Note: the PDK is modified. The flow below ran on IHP SG13G2 with a modified .lib file, in which the cells' delays, pin capacitances and power were randomly rescaled. The results are therefore not those of the original IHP SG13G2. The other PDK files (.lef, .gds, wire RC) are unchanged.

## config.mk

```make
export PLATFORM = ihp-sg13g2
export DESIGN_NAME = timer_ctrl
export DESIGN_NICKNAME = d
export VERILOG_FILES = /design/src/rtl/timer_ctrl.sv
export SDC_FILE = /design/constraint.sdc
export NUM_CORES = 1
export LEC_CHECK = 0
export ABC_AREA = 1
export BUFFER_PORTS_ARGS = -buffer_cell sg13g2_buf_4
export CAP_MARGIN = 5
export CORE_MARGIN = 22
export CORE_UTILIZATION = 35
export DETAILED_ROUTE_END_ITERATION = 16
export LIB_FILES = /design/modified/sg13g2_stdcell_typ_1p20V_25C.lib
export SLEW_MARGIN = 20
export SYNTH_ARGS = -nofsm -noshare
export SYNTH_HDL_FRONTEND = slang
export SYNTH_SLANG_ARGS = --single-unit
export TNS_END_PERCENT = 5
```

## constraint.sdc

```tcl
create_clock -name i_clk -period 3.05 [get_ports i_clk]
set_input_delay 0.305 -clock i_clk [delete_from_list [all_inputs] [get_ports i_clk]]
set_output_delay 0.305 -clock i_clk [all_outputs]
set_load 0.005 [all_outputs]
```

## src/rtl/timer_ctrl.sv

```systemverilog
// timer_ctrl: programmable interval timer built from a prescaler and a
// period down-counter, with one-shot/periodic modes, pause, restart and abort.
module timer_ctrl #(
  parameter int unsigned CLK_DIV = 25000,
  parameter int unsigned WIDTH   = 16
) (
  input  logic             i_clk,
  input  logic             i_reset,
  input  logic             i_start,
  input  logic             i_stop,
  input  logic             i_pause,
  input  logic             i_periodic,
  input  logic [WIDTH-1:0] i_period,
  output logic [WIDTH-1:0] o_count,
  output logic             o_tick,
  output logic             o_expire,
  output logic             o_err,
  output logic             o_busy,
  output logic [1:0]       o_state
);

  localparam int unsigned PW = (CLK_DIV > 1) ? $clog2(CLK_DIV) : 1;
  localparam logic [PW-1:0]    PRE_MAX   = PW'(CLK_DIV - 1);
  localparam logic [WIDTH-1:0] COUNT_ONE = WIDTH'(1);

  typedef enum logic [1:0] {
    S_IDLE    = 2'd0,
    S_RUNNING = 2'd1,
    S_PAUSED  = 2'd2,
    S_DONE    = 2'd3
  } state_t;

  state_t           state_q, state_d;
  logic [PW-1:0]    pre_q, pre_d;
  logic [WIDTH-1:0] count_q, count_d;
  logic [WIDTH-1:0] period_q, period_d;
  logic             periodic_q, periodic_d;
  logic             expire_d, err_d;
  logic             active_c;
  logic             start_ok_c;

  // Timebase advances whenever a live timer sees pause low; releasing a pause
  // is effective on the same edge, so the delay equals the cycles held paused.
  assign active_c   = ((state_q == S_RUNNING) || (state_q == S_PAUSED)) && !i_pause;
  assign start_ok_c = i_start && (i_period != '0);

  assign o_tick  = active_c && (pre_q == PRE_MAX);
  assign o_count = count_q;
  assign o_state = state_q;
  assign o_busy  = (state_q == S_RUNNING) || (state_q == S_PAUSED);

  // State, counters and output pulse registers
  always_ff @(posedge i_clk or posedge i_reset) begin
    if (i_reset) begin
      state_q    <= S_IDLE;
      pre_q      <= '0;
      count_q    <= '0;
      period_q   <= '0;
      periodic_q <= 1'b0;
      o_expire   <= 1'b0;
      o_err      <= 1'b0;
    end else begin
      state_q    <= state_d;
      pre_q      <= pre_d;
      count_q    <= count_d;
      period_q   <= period_d;
      periodic_q <= periodic_d;
      o_expire   <= expire_d;
      o_err      <= err_d;
    end
  end

  // Next-state: stop > accepted start > pause > tick
  always_comb begin
    state_d    = state_q;
    pre_d      = pre_q;
    count_d    = count_q;
    period_d   = period_q;
    periodic_d = periodic_q;
    expire_d   = 1'b0;
    err_d      = 1'b0;

    if (i_stop) begin
      state_d = S_IDLE;
      count_d = '0;
      pre_d   = '0;
    end else if (start_ok_c) begin
      period_d   = i_period;
      periodic_d = i_periodic;
      count_d    = i_period;
      pre_d      = '0;
      state_d    = S_RUNNING;
    end else begin
      // A zero-period start is flagged and otherwise ignored
      err_d = i_start;
      case (state_q)
        S_RUNNING, S_PAUSED: begin
          if (i_pause) begin
            state_d = S_PAUSED;
          end else begin
            state_d = S_RUNNING;
            if (pre_q == PRE_MAX) begin
              pre_d = '0;
              if (count_q > COUNT_ONE) begin
                count_d = count_q - COUNT_ONE;
              end else begin
                expire_d = 1'b1;
                if (periodic_q) begin
                  count_d = period_q;
                end else begin
                  count_d = '0;
                  state_d = S_DONE;
                end
              end
            end else begin
              pre_d = pre_q + PW'(1);
            end
          end
        end
        default: pre_d = '0;
      endcase
    end
  end

endmodule

```

## ihp-sg13g2_excerpts/config.mk

```make
# Some lines of ihp-sg13g2/config.mk
# The design's config.mk overrides what is set with ?=.
export DONT_USE_CELLS += \
sg13g2_lgcp_1 \
sg13g2_sighold \
sg13g2_slgcp_1 \
sg13g2_dfrbp_2
export MIN_ROUTING_LAYER    ?= Metal2
export MAX_ROUTING_LAYER    ?= Metal5
```

## ihp-sg13g2_excerpts/tech.lef

```lef
# Some lines of ihp-sg13g2/lef/sg13g2_tech.lef
LAYER Metal2
  TYPE ROUTING ;
  DIRECTION VERTICAL ;
  PITCH 0.48 ;
  WIDTH 0.20 ;
END Metal2
LAYER Metal3
  TYPE ROUTING ;
  DIRECTION HORIZONTAL ;
  PITCH 0.42 ;
  WIDTH 0.20 ;
END Metal3
LAYER Metal4
  TYPE ROUTING ;
  DIRECTION VERTICAL ;
  PITCH 0.48 ;
  WIDTH 0.20 ;
END Metal4
LAYER Metal5
  TYPE ROUTING ;
  DIRECTION HORIZONTAL ;
  PITCH 0.42 ;
  WIDTH 0.20 ;
END Metal5
# Some lines of ihp-sg13g2/lef/sg13g2_stdcell.lef
SITE CoreSite
  CLASS CORE ;
  SIZE 0.48 BY 3.78 ;
END CoreSite
```

## ihp-sg13g2_excerpts/setRC.tcl

```tcl
# Some lines of ihp-sg13g2/setRC.tcl
# kohm/um and pF/um, for estimates until the routed wires are extracted.
set_layer_rc -layer Metal2 -resistance 2.53519E-03 -capacitance 1.69121E-04
set_layer_rc -layer Metal3 -resistance 1.54329E-03 -capacitance 1.82832E-04
set_layer_rc -layer Metal4 -resistance 6.31424E-04 -capacitance 1.66454E-04
set_layer_rc -layer Metal5 -resistance 6.84051E-04 -capacitance 8.57431E-05
set_wire_rc -signal -resistance 2.07259E-03 -capacitance 1.73072E-04
set_wire_rc -clock -resistance 2.48603E-03 -capacitance 1.44812E-04
```

## ihp-sg13g2_excerpts/modified/cells.lib

```liberty
/* modified .lib (not the original values) */
/* An excerpt, not the whole library; the values are the modified ones that the flow read. It holds,
   for a selection of cell families, the type with the most instances after synthesis of run 1. Some
   cells of the worst setup path after layout of run 1 are included. Some of that path's arcs have
   their delay table, with only the index points near the path's slews and loads. The other tables
   are samples, cut to their first index points. Everything else is left out. */
/* /design/modified/sg13g2_stdcell_typ_1p20V_25C.lib (modified) */
library (sg13g2_stdcell_typ_1p20V_25C) {
  delay_model : table_lookup;
  capacitive_load_unit (1,pf);
  leakage_power_unit : "1pW";
  time_unit : "1ns";
  voltage_unit : "1V";
  nom_voltage : 1.2;
  power_lut_template (POWER_7x7ds1) {
    variable_1 : input_transition_time;
    variable_2 : total_output_net_capacitance;
  }
  lu_table_template (TIMING_DELAY_7x7ds1) {
    variable_1 : input_net_transition;
    variable_2 : total_output_net_capacitance;
  }
  power_lut_template (passive_POWER_7x1ds1) {
    variable_1 : input_transition_time;
  }
  cell (sg13g2_a21oi_1) {
    area : 9.072;
    cell_leakage_power : 44.646;
    pin (Y) {
      direction : "output";
      function : "!((A1*A2)+B1)";
      max_capacitance : 0.3;
      timing () {
        related_pin : "A1";
        timing_sense : negative_unate;
        timing_type : combinational;
        cell_rise (TIMING_DELAY_7x7ds1) {
          index_1 ("0.0186, 0.0966, 0.174");
          index_2 ("0.001, 0.0234, 0.039");
          values ( \
            "0.073649, 0.280564, 0.421916", \
            "0.114057, 0.331524, 0.473542", \
            "0.136176, 0.37437, 0.518194" \
          );
        }
      }
    }
    pin (A1) {
      direction : "input";
      capacitance : 0.00201933;
    }
    pin (A2) {
      direction : "input";
      capacitance : 0.00204316;
    }
    pin (B1) {
      direction : "input";
      capacitance : 0.00192845;
    }
  }
  cell (sg13g2_and2_1) {
    area : 9.072;
    cell_leakage_power : 85.3182;
    pin (X) {
      direction : "output";
      function : "(A*B)";
      max_capacitance : 0.3;
      timing () {
        related_pin : "A";
        timing_sense : positive_unate;
        timing_type : combinational;
        cell_fall (TIMING_DELAY_7x7ds1) {
          index_1 ("0.0186, 0.0966");
          index_2 ("0.001, 0.0234");
          values ( \
            "0.0473596, 0.0943303", \
            "0.0755475, 0.123689" \
          );
        }
      }
    }
    pin (A) {
      direction : "input";
      capacitance : 0.00231373;
    }
    pin (B) {
      direction : "input";
      capacitance : 0.00230787;
    }
  }
  cell (sg13g2_buf_1) {
    area : 7.2576;
    cell_leakage_power : 51.849;
    pin (X) {
      direction : "output";
      function : "A";
      max_capacitance : 0.3;
      timing () {
        related_pin : "A";
        timing_sense : positive_unate;
        timing_type : combinational;
        cell_rise (TIMING_DELAY_7x7ds1) {
          index_1 ("0.0966, 0.174");
          index_2 ("0.001, 0.0234, 0.039");
          values ( \
            "0.0987394, 0.177581, 0.229521", \
            "0.123508, 0.203227, 0.255068" \
          );
        }
      }
    }
    pin (A) {
      direction : "input";
      capacitance : 0.00151647;
    }
  }
  cell (sg13g2_dfrbpq_1) {
    area : 48.9888;
    cell_leakage_power : 382.887;
    pin (Q) {
      direction : "output";
      function : "IQ";
      max_capacitance : 0.3;
      timing () {
        related_pin : "CLK";
        timing_sense : non_unate;
        timing_type : rising_edge;
        cell_fall (TIMING_DELAY_7x7ds1) {
          index_1 ("0.0186, 0.0966");
          index_2 ("0.001, 0.0234, 0.039");
          values ( \
            "0.194399, 0.263489, 0.307101", \
            "0.241786, 0.311035, 0.35482" \
          );
        }
      }
    }
    pin (CLK) {
      direction : "input";
      capacitance : 0.00204956;
      internal_power () {
        rise_power (passive_POWER_7x1ds1) {
          index_1 ("0.0186, 0.0966, 0.174");
          values ( \
            "0.00662808, 0.0063963, 0.00641214" \
          );
        }
      }
    }
    pin (D) {
      direction : "input";
      capacitance : 0.00105052;
    }
    pin (RESET_B) {
      direction : "input";
      capacitance : 0.00376413;
    }
    ff (IQ,IQN) {
      clear : "RESET_B'";
      clocked_on : "CLK";
      next_state : "D";
    }
  }
  cell (sg13g2_inv_1) {
    area : 5.4432;
    cell_leakage_power : 30.8716;
    pin (Y) {
      direction : "output";
      function : "!(A)";
      max_capacitance : 0.3;
      internal_power () {
        related_pin : "A";
        rise_power (POWER_7x7ds1) {
          index_1 ("0.0186, 0.0966, 0.174");
          index_2 ("0.001, 0.0234");
          values ( \
            "0.00109323, 0.00140582", \
            "0.0010929, 0.00123181", \
            "0.00122501, 0.00119171" \
          );
        }
      }
    }
    pin (A) {
      direction : "input";
      capacitance : 0.00212191;
    }
  }
  cell (sg13g2_inv_2) {
    area : 7.2576;
    pin (Y) {
      direction : "output";
      function : "!(A)";
      max_capacitance : 0.6;
      timing () {
        related_pin : "A";
        timing_sense : negative_unate;
        timing_type : combinational;
        cell_rise (TIMING_DELAY_7x7ds1) {
          index_1 ("0.0186, 0.0966");
          index_2 ("0.001, 0.0468, 0.078");
          values ( \
            "0.0187759, 0.0885172, 0.133926", \
            "0.0353467, 0.133052, 0.180282" \
          );
        }
      }
    }
    pin (A) {
      direction : "input";
      capacitance : 0.00419941;
    }
  }
  cell (sg13g2_nand2_1) {
    area : 7.2576;
    cell_leakage_power : 32.4982;
    pin (Y) {
      direction : "output";
      function : "!(A*B)";
      max_capacitance : 0.3;
    }
    pin (A) {
      direction : "input";
      capacitance : 0.00291479;
    }
    pin (B) {
      direction : "input";
      capacitance : 0.0030079;
    }
  }
  cell (sg13g2_nand2_2) {
    area : 10.8864;
    pin (Y) {
      direction : "output";
      function : "!(A*B)";
      max_capacitance : 0.6;
      timing () {
        related_pin : "A";
        timing_sense : negative_unate;
        timing_type : combinational;
        cell_fall (TIMING_DELAY_7x7ds1) {
          index_1 ("0.174, 0.3294");
          index_2 ("0.001, 0.0468");
          values ( \
            "0.0949213, 0.323174", \
            "0.119847, 0.411995" \
          );
        }
      }
    }
    pin (A) {
      direction : "input";
      capacitance : 0.00564754;
    }
    pin (B) {
      direction : "input";
      capacitance : 0.00577026;
    }
  }
  cell (sg13g2_nor2_1) {
    area : 7.2576;
    cell_leakage_power : 48.9249;
    pin (Y) {
      direction : "output";
      function : "!(A+B)";
      max_capacitance : 0.3;
      internal_power () {
        related_pin : "B";
        rise_power (POWER_7x7ds1) {
          index_1 ("0.0186, 0.0966, 0.174");
          index_2 ("0.001, 0.0234, 0.039");
          values ( \
            "0.00135263, 0.00160562, 0.00160714", \
            "0.00130212, 0.00145224, 0.00147375", \
            "0.00139542, 0.00143885, 0.00145038" \
          );
        }
      }
    }
    pin (A) {
      direction : "input";
      capacitance : 0.00252376;
    }
    pin (B) {
      direction : "input";
      capacitance : 0.00242282;
    }
  }
  cell (sg13g2_nor2_2) {
    area : 10.8864;
    pin (Y) {
      direction : "output";
      function : "!(A+B)";
      max_capacitance : 0.3;
      timing () {
        related_pin : "B";
        timing_sense : negative_unate;
        timing_type : combinational;
        cell_rise (TIMING_DELAY_7x7ds1) {
          index_1 ("0.0186, 0.0966, 0.174");
          index_2 ("0.001, 0.0234");
          values ( \
            "0.0406898, 0.130106", \
            "0.0675762, 0.174547", \
            "0.0814113, 0.211713" \
          );
        }
      }
    }
    pin (A) {
      direction : "input";
      capacitance : 0.00481676;
    }
    pin (B) {
      direction : "input";
      capacitance : 0.00465159;
    }
  }
  cell (sg13g2_o21ai_1) {
    area : 9.072;
    cell_leakage_power : 68.3856;
    pin (Y) {
      direction : "output";
      function : "!((A1+A2)*B1)";
      max_capacitance : 0.3;
      timing () {
        related_pin : "A2";
        timing_sense : negative_unate;
        timing_type : combinational;
        cell_fall (TIMING_DELAY_7x7ds1) {
          index_1 ("0.0186, 0.0966");
          index_2 ("0.001, 0.0234, 0.039");
          values ( \
            "0.0515123, 0.175112, 0.259197", \
            "0.0819609, 0.221051, 0.306222" \
          );
        }
      }
    }
    pin (A1) {
      direction : "input";
      capacitance : 0.00252866;
    }
    pin (A2) {
      direction : "input";
      capacitance : 0.00250545;
    }
    pin (B1) {
      direction : "input";
      capacitance : 0.00240722;
    }
  }
  cell (sg13g2_xnor2_1) {
    area : 14.5152;
    cell_leakage_power : 77.9068;
    pin (Y) {
      direction : "output";
      function : "!(A^B)";
      max_capacitance : 0.3;
      timing () {
        related_pin : "A";
        timing_sense : non_unate;
        timing_type : combinational;
        cell_rise (TIMING_DELAY_7x7ds1) {
          index_1 ("0.0186, 0.0966");
          index_2 ("0.001, 0.0234");
          values ( \
            "0.0625555, 0.214377", \
            "0.0942285, 0.25137" \
          );
        }
      }
    }
    pin (A) {
      direction : "input";
      capacitance : 0.00489096;
    }
    pin (B) {
      direction : "input";
      capacitance : 0.00442683;
    }
  }
}
```

# results with the modified .lib
[Use of the excerpt's cells after synthesis of run 1]
Cells by type
  nor2_1: number 108, total area 783.8 µm²
  inv_1: number 79, total area 430.0 µm²
  dfrbpq_1: number 52, total area 2547.4 µm²
  a21oi_1: number 41, total area 372.0 µm²
  and2_1: number 24, total area 217.7 µm²
  o21ai_1: number 19, total area 172.4 µm²
  xnor2_1: number 12, total area 174.2 µm²
  nor2_2: number 9, total area 98.0 µm²
  buf_1: number 7, total area 50.8 µm²
  nand2_1: number 7, total area 50.8 µm²
  inv_2: number 4, total area 29.0 µm²
  nand2_2: number 1, total area 10.9 µm²
  types not in the excerpt (13): number 62, total area 689.5 µm²
  total: number 425, total area 5626.5 µm²

[Cell delays on the worst setup path of the routed design of run 1]
Extracted parasitics: loads include the wires, and delays are computed at the effective capacitance, not at the whole load.
Launch
  path type: reg-to-reg
  clock arrival at the launching flip-flop: 0.2668 ns
Arcs
  dfrbpq_1: pins CLK to Q, edge in and out rise to fall, wire delay to the input 0.0000 ns, input transition 0.0530 ns, fanout 5, load 0.0219 pF, arc delay 0.2798 ns
  inv_2: pins A to Y, edge in and out fall to rise, wire delay to the input 0.0001 ns, input transition 0.0943 ns, fanout 2, load 0.0066 pF, arc delay 0.0467 ns
  nand3_1: pins C to Y, edge in and out rise to fall, wire delay to the input 0.0000 ns, input transition 0.0359 ns, fanout 3, load 0.0153 pF, arc delay 0.2351 ns
  nor4_2: pins D to Y, edge in and out fall to rise, wire delay to the input 0.0002 ns, input transition 0.2276 ns, fanout 2, load 0.0094 pF, arc delay 0.2203 ns
  nand2_2: pins A to Y, edge in and out rise to fall, wire delay to the input 0.0001 ns, input transition 0.2099 ns, fanout 4, load 0.0203 pF, arc delay 0.2030 ns
  nor2_2: pins B to Y, edge in and out fall to rise, wire delay to the input 0.0002 ns, input transition 0.1576 ns, fanout 5, load 0.0198 pF, arc delay 0.1834 ns
  buf_1: pins A to X, edge in and out rise to rise, wire delay to the input 0.0001 ns, input transition 0.1563 ns, fanout 5, load 0.0223 pF, arc delay 0.1934 ns
  inv_2: pins A to Y, edge in and out rise to fall, wire delay to the input 0.0003 ns, input transition 0.1180 ns, fanout 4, load 0.0146 pF, arc delay 0.0666 ns
  nor2_1: pins B to Y, edge in and out fall to rise, wire delay to the input 0.0001 ns, input transition 0.0464 ns, fanout 1, load 0.0050 pF, arc delay 0.0889 ns
  o21ai_1: pins A2 to Y, edge in and out rise to fall, wire delay to the input 0.0000 ns, input transition 0.0814 ns, fanout 1, load 0.0027 pF, arc delay 0.0861 ns
  and2_1: pins A to X, edge in and out fall to fall, wire delay to the input 0.0000 ns, input transition 0.0618 ns, fanout 1, load 0.0055 pF, arc delay 0.0726 ns
  nor2_2: pins B to Y, edge in and out fall to rise, wire delay to the input 0.0000 ns, input transition 0.0247 ns, fanout 1, load 0.0019 pF, arc delay 0.0466 ns
At the end point
  data arrival time: 1.9904 ns
  data required time: 3.1764 ns
  path slack: 1.1860 ns

# results with the modified .lib
==> run_results.csv, run 1 <==
group,metric,value,unit
clock_network,cts_hold_buf,0,
synth,synth-seq-area-share,45.3,%
power_and_ir_drop,power.leakage,0.302,µW
sta,slew_headroom,90.0,%
global_routing,grt_max_degree,9,
worst_setup_path,cp-start-kind,"flop",
place,place.gp.congestion,0.531,
sta,fmax,536,MHz
drt,wl,10.9,mm
finish,finalNetCount,514,
floorplanning,die_area,29200,µm²
floorplanning,dieHeight,171,µm
global_routing,track_usage,5.30,%
clock_network,clockBufferDepth,2,
drt,metal3_length,5.19,mm
finish,n_antenna_cell,0,
job,cap_violations,0,
global_routing,grt_first_pass_wirelength,17.5,mm
clock_network,htreeDepth,3,
global_routing,grt-ovfl-total,0,
finish,fillCellCount,1024,
worst_setup_path,r2r_slack,1190,ps
drt,dr.pass1.iters,4,
clock_network,clockRootBuffer,"buf_4",
floorplanning,rows,33,
drt,vias_per_cell,5.69,
drt,drc_errors,0,
outcome,status,"complete, no violations",
place,dp_hpwl,8.81,mm
clock_network,cts_buffers,9,
synth,ys_seq_elements,52,
drt,routedWlPerCell,22.0,µm
synth,yosysUniqueCellTypes,25,
worst_setup_path,crit_type,"flop to flop",
drt,drt_iter0_markers,82,
drt,wl_metal2,5.47,mm
power_and_ir_drop,powerDensity,150,nW/µm²
sta,finalSetupTns,0,ps
worst_setup_path,arrival,1990,ps
sta,worst_slew_pin_slew,251,ps
global_routing,grt_pass1_vias,2950,
sta,hold_violations,0,
floorplanning,core,15700,µm²
sta,slew_violations,0,
clock_network,path_clk_slew,60,ps
floorplanning,initial_utilization,35.7,%
synth,postSynthCellCount,425,
sta,min_period,1860,ps
worst_setup_path,path_max_fanout,5,
sta,fin_crit_sh,61.1,%
place,portBuffers,43,
sta,fin_skew,8.13,ps
synth,ys_warn_count,1,
clock_network,tritoncts,"built",
synth,synth.avg_cell_area,13.2,µm²
clock_network,clkLatencyLatePin,270,ps
synth,syn_area,5630,µm²
sta,drv_fanout,0,
drt,vias,2810,
floorplanning,pin_count,44,
global_routing,antenna_found_initial,0,
clock_network,cts-resized-gates,0,
place,dp_worst_setup_slack,1130,ps
drt,wl_metal4,209,µm
clock_network,numClockSinks,52,
sta,fin_ws,1190,ps
worst_setup_path,required,3180,ps
hold_path,hold_class,"input pin to flop",
synth,syn-num-nets,447,
power_and_ir_drop,ir_drop,1.89,mV
finish,syn_to_final_growth,15.4,%
sta,setup_viol,0,
sta,whs,261,ps
finish,drive_above_1_share,14.4,%
worst_setup_path,cp-end-kind,"flop",
floorplanning,taps,0,
sta,rsz0062_at_grt,"no",
floorplanning,die_w,171,µm
drt,antenna_left,0,
clock_network,postCtsSetupBuffers,0,
finish,seqCellArea,2550,µm²
finish,multi_input_area,2540,µm²
[final timing paths]
kind,from,end,cells after the start
min reg2reg,period_q[4],period_q[4],2
min in group asynchronous,i_reset,o_count[2],2
max in group asynchronous,i_reset,o_count[15],5
min,i_periodic,periodic_q,3
max,o_count[8],o_count[1],11
max reg2reg,o_count[8],o_count[1],11
[synth_stat cells (all sizes together)]
cell    instances  area, µm²
a21o            1       12.7
nand3           3       27.2
a21oi          44        415
dfrbpq         52       2550
and4            5       72.6
xnor2          12        174
nor2          117        882
nor4            6       76.2
inv            84        470
nor3           12        109
o21ai          19        172
buf             9       68.9
nor2b          13        118
xor2            1       14.5
nand2b          1       9.07
and2           24        218
and3           14        178
nand2           8       61.7
[cell type report]
cell class              instances  area share, %
clock inverters                 4          0.335
multi-input cells             280           39.1
repair buffers                 65           12.1
flip-flops and latches         52           39.2
clock buffers                   9           2.01
inverters                      84           7.24
[placed cells by master (no fill, tap or decap), drive strengths merged]
cell type and n:
buf 74, a21oi 44, a21o 1, nor3 12, o21ai 19, and2 24, and4 5, xnor2 12
nor2 117, inv 88, xor2 1, nand3 3, nand2 8, and3 14, nand2b 1, nor4 6
nor2b 13, dfrbpq 52
[power breakdown]
part | switching [µW] | internal [µW]
sequential | 30.2 | 590
combinational | 81.5 | 62.3
clock | 127 | 81.8
[through the flow]
stage | util (%) | std cells | total power [µW] | instance area (µm²)
4_1_cts | 41.2 | 494 | 985 | 6490
2_1_floorplan | - | 425 | 698 | 5630
3_3_place_gp | 40.3 | 481 | 773 | 6340
3_5_place_dp | 40.3 | 481 | 774 | 6340
6_report | 41.2 | 494 | 973 | 6490
5_1_grt | 41.2 | 494 | 1030 | 6490
[cell families after synthesis]
group                     after synthesis  synth area share [%]
AOI/OAI and AO/OA                      64                  10.7
xor gates and xnor gates               13                  3.35
buffers and inverters                  93                  9.58
DFF                                    52                  45.3
and+or+nand+nor                       203                  31.1
[critical path: stages, from the launching register on]
cell	delay (ps)
dfrbpq_1	280
inv_2	50
nand3_1	240
nor4_2	220
nand2_2	200
nor2_2	180
buf_1	190
inv_2	70
nor2_1	90
o21ai_1	90
and2_1	70
nor2_2	50
[state kept, by name, summed over array words and instances, names as in the netlist]
signal / cells
pre_q: 15
period_q: 16
o_state: 2
o_expire: 1
o_err: 1
o_count: 16
periodic_q: 1
[layer usage]
metal / vias to the layer above / part of all wire (%) / global-route usage, %
Metal1: 1491 / - / -
Metal2: 1277 / 50 / 12.5
Metal3: 42 / 48 / 9.08
Metal4: 0 / 1.9 / 0
Metal5: - / 0 / 0
Power figures use the tool's default switching activity.
==> run 2, diff against run 1 <==
==> constraint.sdc (replaced) <==
create_clock -name i_clk -period 1.8 [get_ports i_clk]
set_input_delay 0.18 -clock i_clk [delete_from_list [all_inputs] [get_ports i_clk]]
set_output_delay 0.18 -clock i_clk [all_outputs]
set_load 0.005 [all_outputs]
# results with the modified .lib
==> run 2 against run 1 <==
Count of clock-buffer cells in the layout did not move. Cell area rose by 2.8%. Routed wire length rose by 5.9%. Worst hold slack got worse by 140 ps. Via count rose by 3.3%. Maximum frequency rose by 13%. Sequential power rose by 68%. Global-route usage rose by 0.25 points. Register-to-register slack got worse by 1000 ps. First-iteration DRC count rose by 51%. Total power rose by 71%.
==> run_results.csv, run 2 (synthesis gave the netlist of run 1 again) <==
group,metric,value,unit
finish,seqCellArea,2550,µm²
power_and_ir_drop,power.leakage,0.293,µW
drt,wl_metal2,5.95,mm
worst_setup_path,crit_start,"o_count[9]",
sta,setup_viol,0,
hold_path,hp-start,"i_start",
drt,metal3_length,5.24,mm
sta,hold_violations,0,
place,dp_hpwl,9.46,mm
outcome,status,"complete, no violations",
floorplanning,core,15700,µm²
global_routing,grt_first_pass_wirelength,18.3,mm
worst_setup_path,cp-start-kind,"flop",
drt,drt_iter0_markers,124,
clock_network,numClockSinks,52,
place,dp_worst_setup_slack,-6.32,ps
drt,antenna_left,0,
drt,dr.pass1.iters,4,
global_routing,track_usage,5.55,%
finish,layout_commonest_cell,"nor2_1",
clock_network,clockRootBuffer,"buf_4",
finish,multi_input_area,2560,µm²
sta,worst_slew_pin_slew,268,ps
sta,fmax,606,MHz
clock_network,cts_hold_buf,0,
finish,fin_cells,515,
floorplanning,taps,0,
place,portBuffers,43,
hold_path,hold_class,"input pin to flop",
floorplanning,rows,33,
clock_network,path_clk_slew,60,ps
sta,fin_skew,6.05,ps
clock_network,clockBufferDepth,2,
finish,syn_to_final_growth,18.7,%
finish,final_cell_area,6680,µm²
global_routing,antenna_found_initial,0,
worst_setup_path,crit_type,"flop to flop",
global_routing,grt-ovfl-total,0,
global_routing,grt_max_degree,9,
drt,routedWlPerCell,22.3,µm
worst_setup_path,worstReg2RegStart,"o_count[9]",
worst_setup_path,arrival,1770,ps
sta,min_period,1650,ps
drt,wl_metal4,286,µm
power_and_ir_drop,ir_drop,2.45,mV
sta,rsz0062_at_grt,"yes",
place,dp.cells,496,
place,place.gp.congestion,0.530,
finish,layout_common_cells,"nor2_1, inv_1, buf_4",
finish,fillCellCount,1049,
place,placed_cell_area,6450,µm²
finish,fin_util,42.4,%
sta,slew_violations,0,
floorplanning,dieHeight,171,µm
sta,fin_ws,149,ps
drt,vias_per_cell,5.64,
global_routing,grt_pass1_vias,2933,
job,cap_violations,0,
sta,whs,122,ps
finish,finalNetCount,535,
clock_network,cts_buffers,9,
clock_network,tritoncts,"built",
finish,n_antenna_cell,0,
clock_network,clkLatencyLatePin,270,ps
worst_setup_path,required,1920,ps
drt,drc_errors,0,
floorplanning,die_area,29200,µm²
worst_setup_path,cp-end-kind,"flop",
drt,vias,2904,
floorplanning,pin_count,44,
floorplanning,die_w,171,µm
sta,slew_headroom,89.3,%
clock_network,htreeDepth,3,
finish,drive_above_1_share,15.3,%
sta,fin_crit_sh,91.7,%
power_and_ir_drop,powerDensity,249,nW/µm²
drt,wl,11.5,mm
floorplanning,initial_utilization,35.7,%
sta,drv_fanout,0,
worst_setup_path,path_max_fanout,8,
-- run 2: path summary, 6_finish.rpt --
kind	slack (ps)	cells past startpoint	to
max in group asynchronous	920	4	o_count[10]
worst min-delay path	120	3	o_err
worst min register to register	400	2	pre_q[13]
worst max-delay path	150	12	o_count[5]
min in group asynchronous	300	2	o_count[1]
worst max register to register	150	12	o_count[5]
-- run 2: area by class of cell --
class,instances,area share (%)
Sequential cell,52,38.2
Timing Repair Buffer,86,14.2
Clock inverter,4,0.326
Inverter,84,7.04
Clock buffer,9,1.96
Multi-Input combinational cell,280,38.3
-- run 2: through the flow --
step	power (µW)	setup TNS, ps
floorplan	1180	0
global placement	1320	0
detailed placement	1320	-6.32
CTS	1680	0
global route	1780	-24.7
finish	1660	0
-- run 2: power by group --
part | internal, µW | switching [µW]
Combinational | 113 | 152
Clock | 139 | 212
Sequential | 1000 | 44.4
Total | 1250 | 408
-- run 2: worst max-delay path, cell delays in order, from the launching register on --
cell and delay, ps:
dfrbpq_2 260, inv_2 40, nand3_1 90, buf_2 130
nor4_2 170, nand2_2 180, buf_1 120, inv_2 60
buf_4 140, a21oi_1 80, o21ai_1 140, and2_1 90
nor2_1 30
-- run 2: per-layer routing --
layer / track usage (%) / share of wire [%]
Metal4: 0 / 2.5
Metal5: 0 / 0.17
Metal3: 9.20 / 46
Metal2: 13.5 / 52
-- run 2: what timing repair did --
action | in CTS | in global routing
hold endpoints to repair | 0 | 0
setup endpoints to repair | 3 | 12
gates resized for setup | 0 | 6
pin swaps | 3 | 4
setup buffers | 2 | 4
==> run 3, diff against run 2 <==
--- a/config.mk
+++ b/config.mk
@@ -5,7 +5,6 @@
 export SDC_FILE = /design/constraint.sdc
 export NUM_CORES = 1
 export LEC_CHECK = 0
-export ABC_AREA = 1
 export BUFFER_PORTS_ARGS = -buffer_cell sg13g2_buf_4
 export CAP_MARGIN = 5
 export CORE_MARGIN = 22
# results with the modified .lib
==> run 3 against run 2 <==
Combinational power fell by 6%. Worst hold slack lost 24 ps. Cell area fell by 1.6%. First-iteration DRC count rose by 8.9%. Maximum frequency fell by 5.5%. Setup slack worse by 96 ps. Register-to-register slack worse by 96 ps. Highest routed layer unchanged.
==> run_results.csv, run 3 <==
group,metric,value,unit
global_routing,track_usage,5.95,%
sta,hold_violations,0,
worst_setup_path,crit_start,"o_count[15]",
global_routing,grt_pass1_vias,2832,
finish,layout_commonest_cell,"buf_1",
synth,yosysTopAreaCell,"dfrbpq_1",
clock_network,clockRootBuffer,"buf_4",
drt,drc_errors,0,
drt,metal3_length,5.32,mm
floorplanning,pin_count,44,
global_routing,grtUsagemetal4,0,%
clock_network,clkLatencyLatePin,280,ps
finish,n_antenna_cell,0,
drt,drt_iter0_markers,135,
power_and_ir_drop,ir_drop,2.38,mV
power_and_ir_drop,power.leakage,0.271,µW
clock_network,cts_hold_buf,0,
worst_setup_path,reg2reg_depth,9,
finish,drive_above_1_share,18.1,%
finish,finalNetCount,463,
floorplanning,die_w,166,µm
synth,postSynthCellCount,319,
worst_setup_path,required,1930,ps
worst_setup_path,r2r_slack,50,ps
synth,yosys.area_share.xor_xnor,4.45,%
clock_network,path_clk_slew,60,ps
clock_network,tritoncts,"built",
sta,worst_slew_pin_slew,264,ps
sta,setup_viol,0,
synth,synth_top_area_share,48.8,%
sta,rsz0062_at_grt,"yes",
place,place.gp.congestion,0.514,
worst_setup_path,cp-end-kind,"flop",
sta,fmax,573,MHz
drt,vias,2827,
synth,synth_comb_area_leader,"simple AND/OR/NAND/NOR gates",
sta,fin_crit_sh,97.0,%
sta,fin_skew,12.2,ps
finish,fin_util,44.6,%
drt,dr.pass1.iters,4,
worst_setup_path,arrival,1870,ps
finish,fillCellCount,917,
global_routing,grt_first_pass_wirelength,18.8,mm
worst_setup_path,path_max_fanout,5,
finish,layout_common_cells,"buf_1, buf_4, dfrbpq_1",
clock_network,htreeDepth,3,
global_routing,gr-max-usage-layer,"Metal2",
finish,syn_to_final_growth,26.0,%
global_routing,grt-ovfl-total,0,
synth,synth_simple_gate_area_share,23.8,%
worst_setup_path,worstReg2RegStart,"o_count[15]",
outcome,status,"complete, no violations",
floorplanning,taps,0,
clock_network,numClockSinks,52,
synth,synth-seq-area-share,48.8,%
drt,vias_per_cell,6.38,
synth,syn_area,5220,µm²
global_routing,grt_use_metal3,9.54,%
clock_network,cts_buffers,9,
drt,routedWlPerCell,27.1,µm
global_routing,antenna_found_initial,0,
power_and_ir_drop,p_total,1630,µW
job,cap_violations,0,
sta,drv_fanout,0,
synth,synth_compound_area_share,13.5,%
synth,ys.flop_type,"dfrbpq_1",
floorplanning,rows,32,
worst_setup_path,timing.rr.end,"o_count[12]",
synth,ys_warn_count,1,
global_routing,grt_max_degree,9,
synth,yosysMostFrequentCell,"dfrbpq_1",
synth,synthTopCellsByArea,"dfrbpq_1, a21oi_1, mux2_1",
synth,syn-num-nets,341,
sta,slew_headroom,89.5,%
worst_setup_path,cp-start-kind,"flop",
worst_setup_path,crit_type,"flop to flop",
synth,ys_seq_elements,52,
floorplanning,initial_utilization,35.4,%
sta,min_period,1750,ps
floorplanning,dieHeight,166,µm
power_and_ir_drop,powerDensity,247,nW/µm²
synth,synth.avg_cell_area,16.4,µm²
synth,yosysUniqueCellTypes,30,
global_routing,grt_use_metal2,14.9,%
floorplanning,core,14700,µm²
drt,wl_metal2,6.30,mm
drt,antenna_left,0,
drt,wl,12.0,mm
worst_setup_path,crit_path_end,"o_count[12]",
place,dp_hpwl,9.34,mm
synth,synthMuxAreaShare,5.56,%
drt,wl_metal4,355,µm
sta,slew_violations,0,
floorplanning,die_area,27600,µm²
hold_path,hold_class,"input pin to flop",
clock_network,clockBufferDepth,2,
place,portBuffers,43,
synth,synthTopCellsByCount,"dfrbpq_1, a21oi_1, o21ai_1, nor2_1, nand2_1",
## run 3: changes by cell type after synthesis, moves of 12 or more
cell / change
nand2_1: +13
nor2_1: -81
and2_1: -16
inv_1: -67
o21ai_1: +12
mux2_1: +16
## run 3: power breakdown
| group | total (µW) | internal (µW) | switching, µW |
|---|---|---|---|
| combinational | 248 | 114 | 134 |
| sequential | 1020 | 984 | 31.1 |
| clock | 363 | 139 | 224 |
| total | 1630 | 1240 | 389 |
## run 3: kinds of logic after synthesis
family / after synthesis
and+or+nand+nor: 131
AOI/OAI and AO/OA: 74
DFF: 52
buffers and inverters: 30
xor gates and xnor gates: 16
muxes: 16
## run 3: through the flow
step / hold WS (ps) / setup WS, ps / setup TNS (ps) / std cells / area [µm²]
floorplan: 252 / 132 / 0 / 319 / 5220
global placement: 373 / -119 / -189 / 421 / 6270
CTS: 84.8 / 13.1 / 0 / 434 / 6430
detailed placement: 372 / -66.5 / -144 / 421 / 6270
global route: 63.4 / -48.5 / -236 / 443 / 6570
finish: 98.5 / 53.5 / 0 / 443 / 6570
## run 3: how the worst min path moves through the flow
stage,cells past startpoint,endpoint,from,slack [ps]
global placement,2,period_q[7],period_q[7],370
global route,2,o_err,i_start,60
CTS,2,o_err,i_start,80
floorplan,1,o_count[15],i_stop,250
finish,2,o_err,i_start,100
detailed placement,2,period_q[7],period_q[7],370
## run 3: critical path: stages (launching register included)
cell and delay [ps]:
dfrbpq_1 240, nor4_2 190, buf_2 150, nand4_1 260, buf_2 190, buf_1 130
a21oi_1 130, a21oi_1 80, o21ai_1 160, nor2b_1 70
## run 3: timing repair
| item | in CTS | in global routing |
|---|---|---|
| gates resized for setup | 0 | 16 |
| endpoints found under the setup margin | 0 | 14 |
| setup buffers | 0 | 10 |
## run 3: per-layer routing
metal	vias up	part of all wire, %
Metal1	1425	-
Metal4	2	3.0
Metal3	62	44
Metal2	1338	52
Metal5	-	0.23
## run 3: layout make-up
| type | instances | area, µm² | area share, % |
|---|---|---|---|
| repair buffers | 128 | 1270 | 19.3 |
| multi-input cells | 237 | 2530 | 38.5 |
| clock inverters | 4 | 21.8 | 0.331 |
| clock buffers | 9 | 131 | 1.99 |
| inverters | 13 | 72.6 | 1.10 |
| flip-flops and latches | 52 | 2550 | 38.8 |
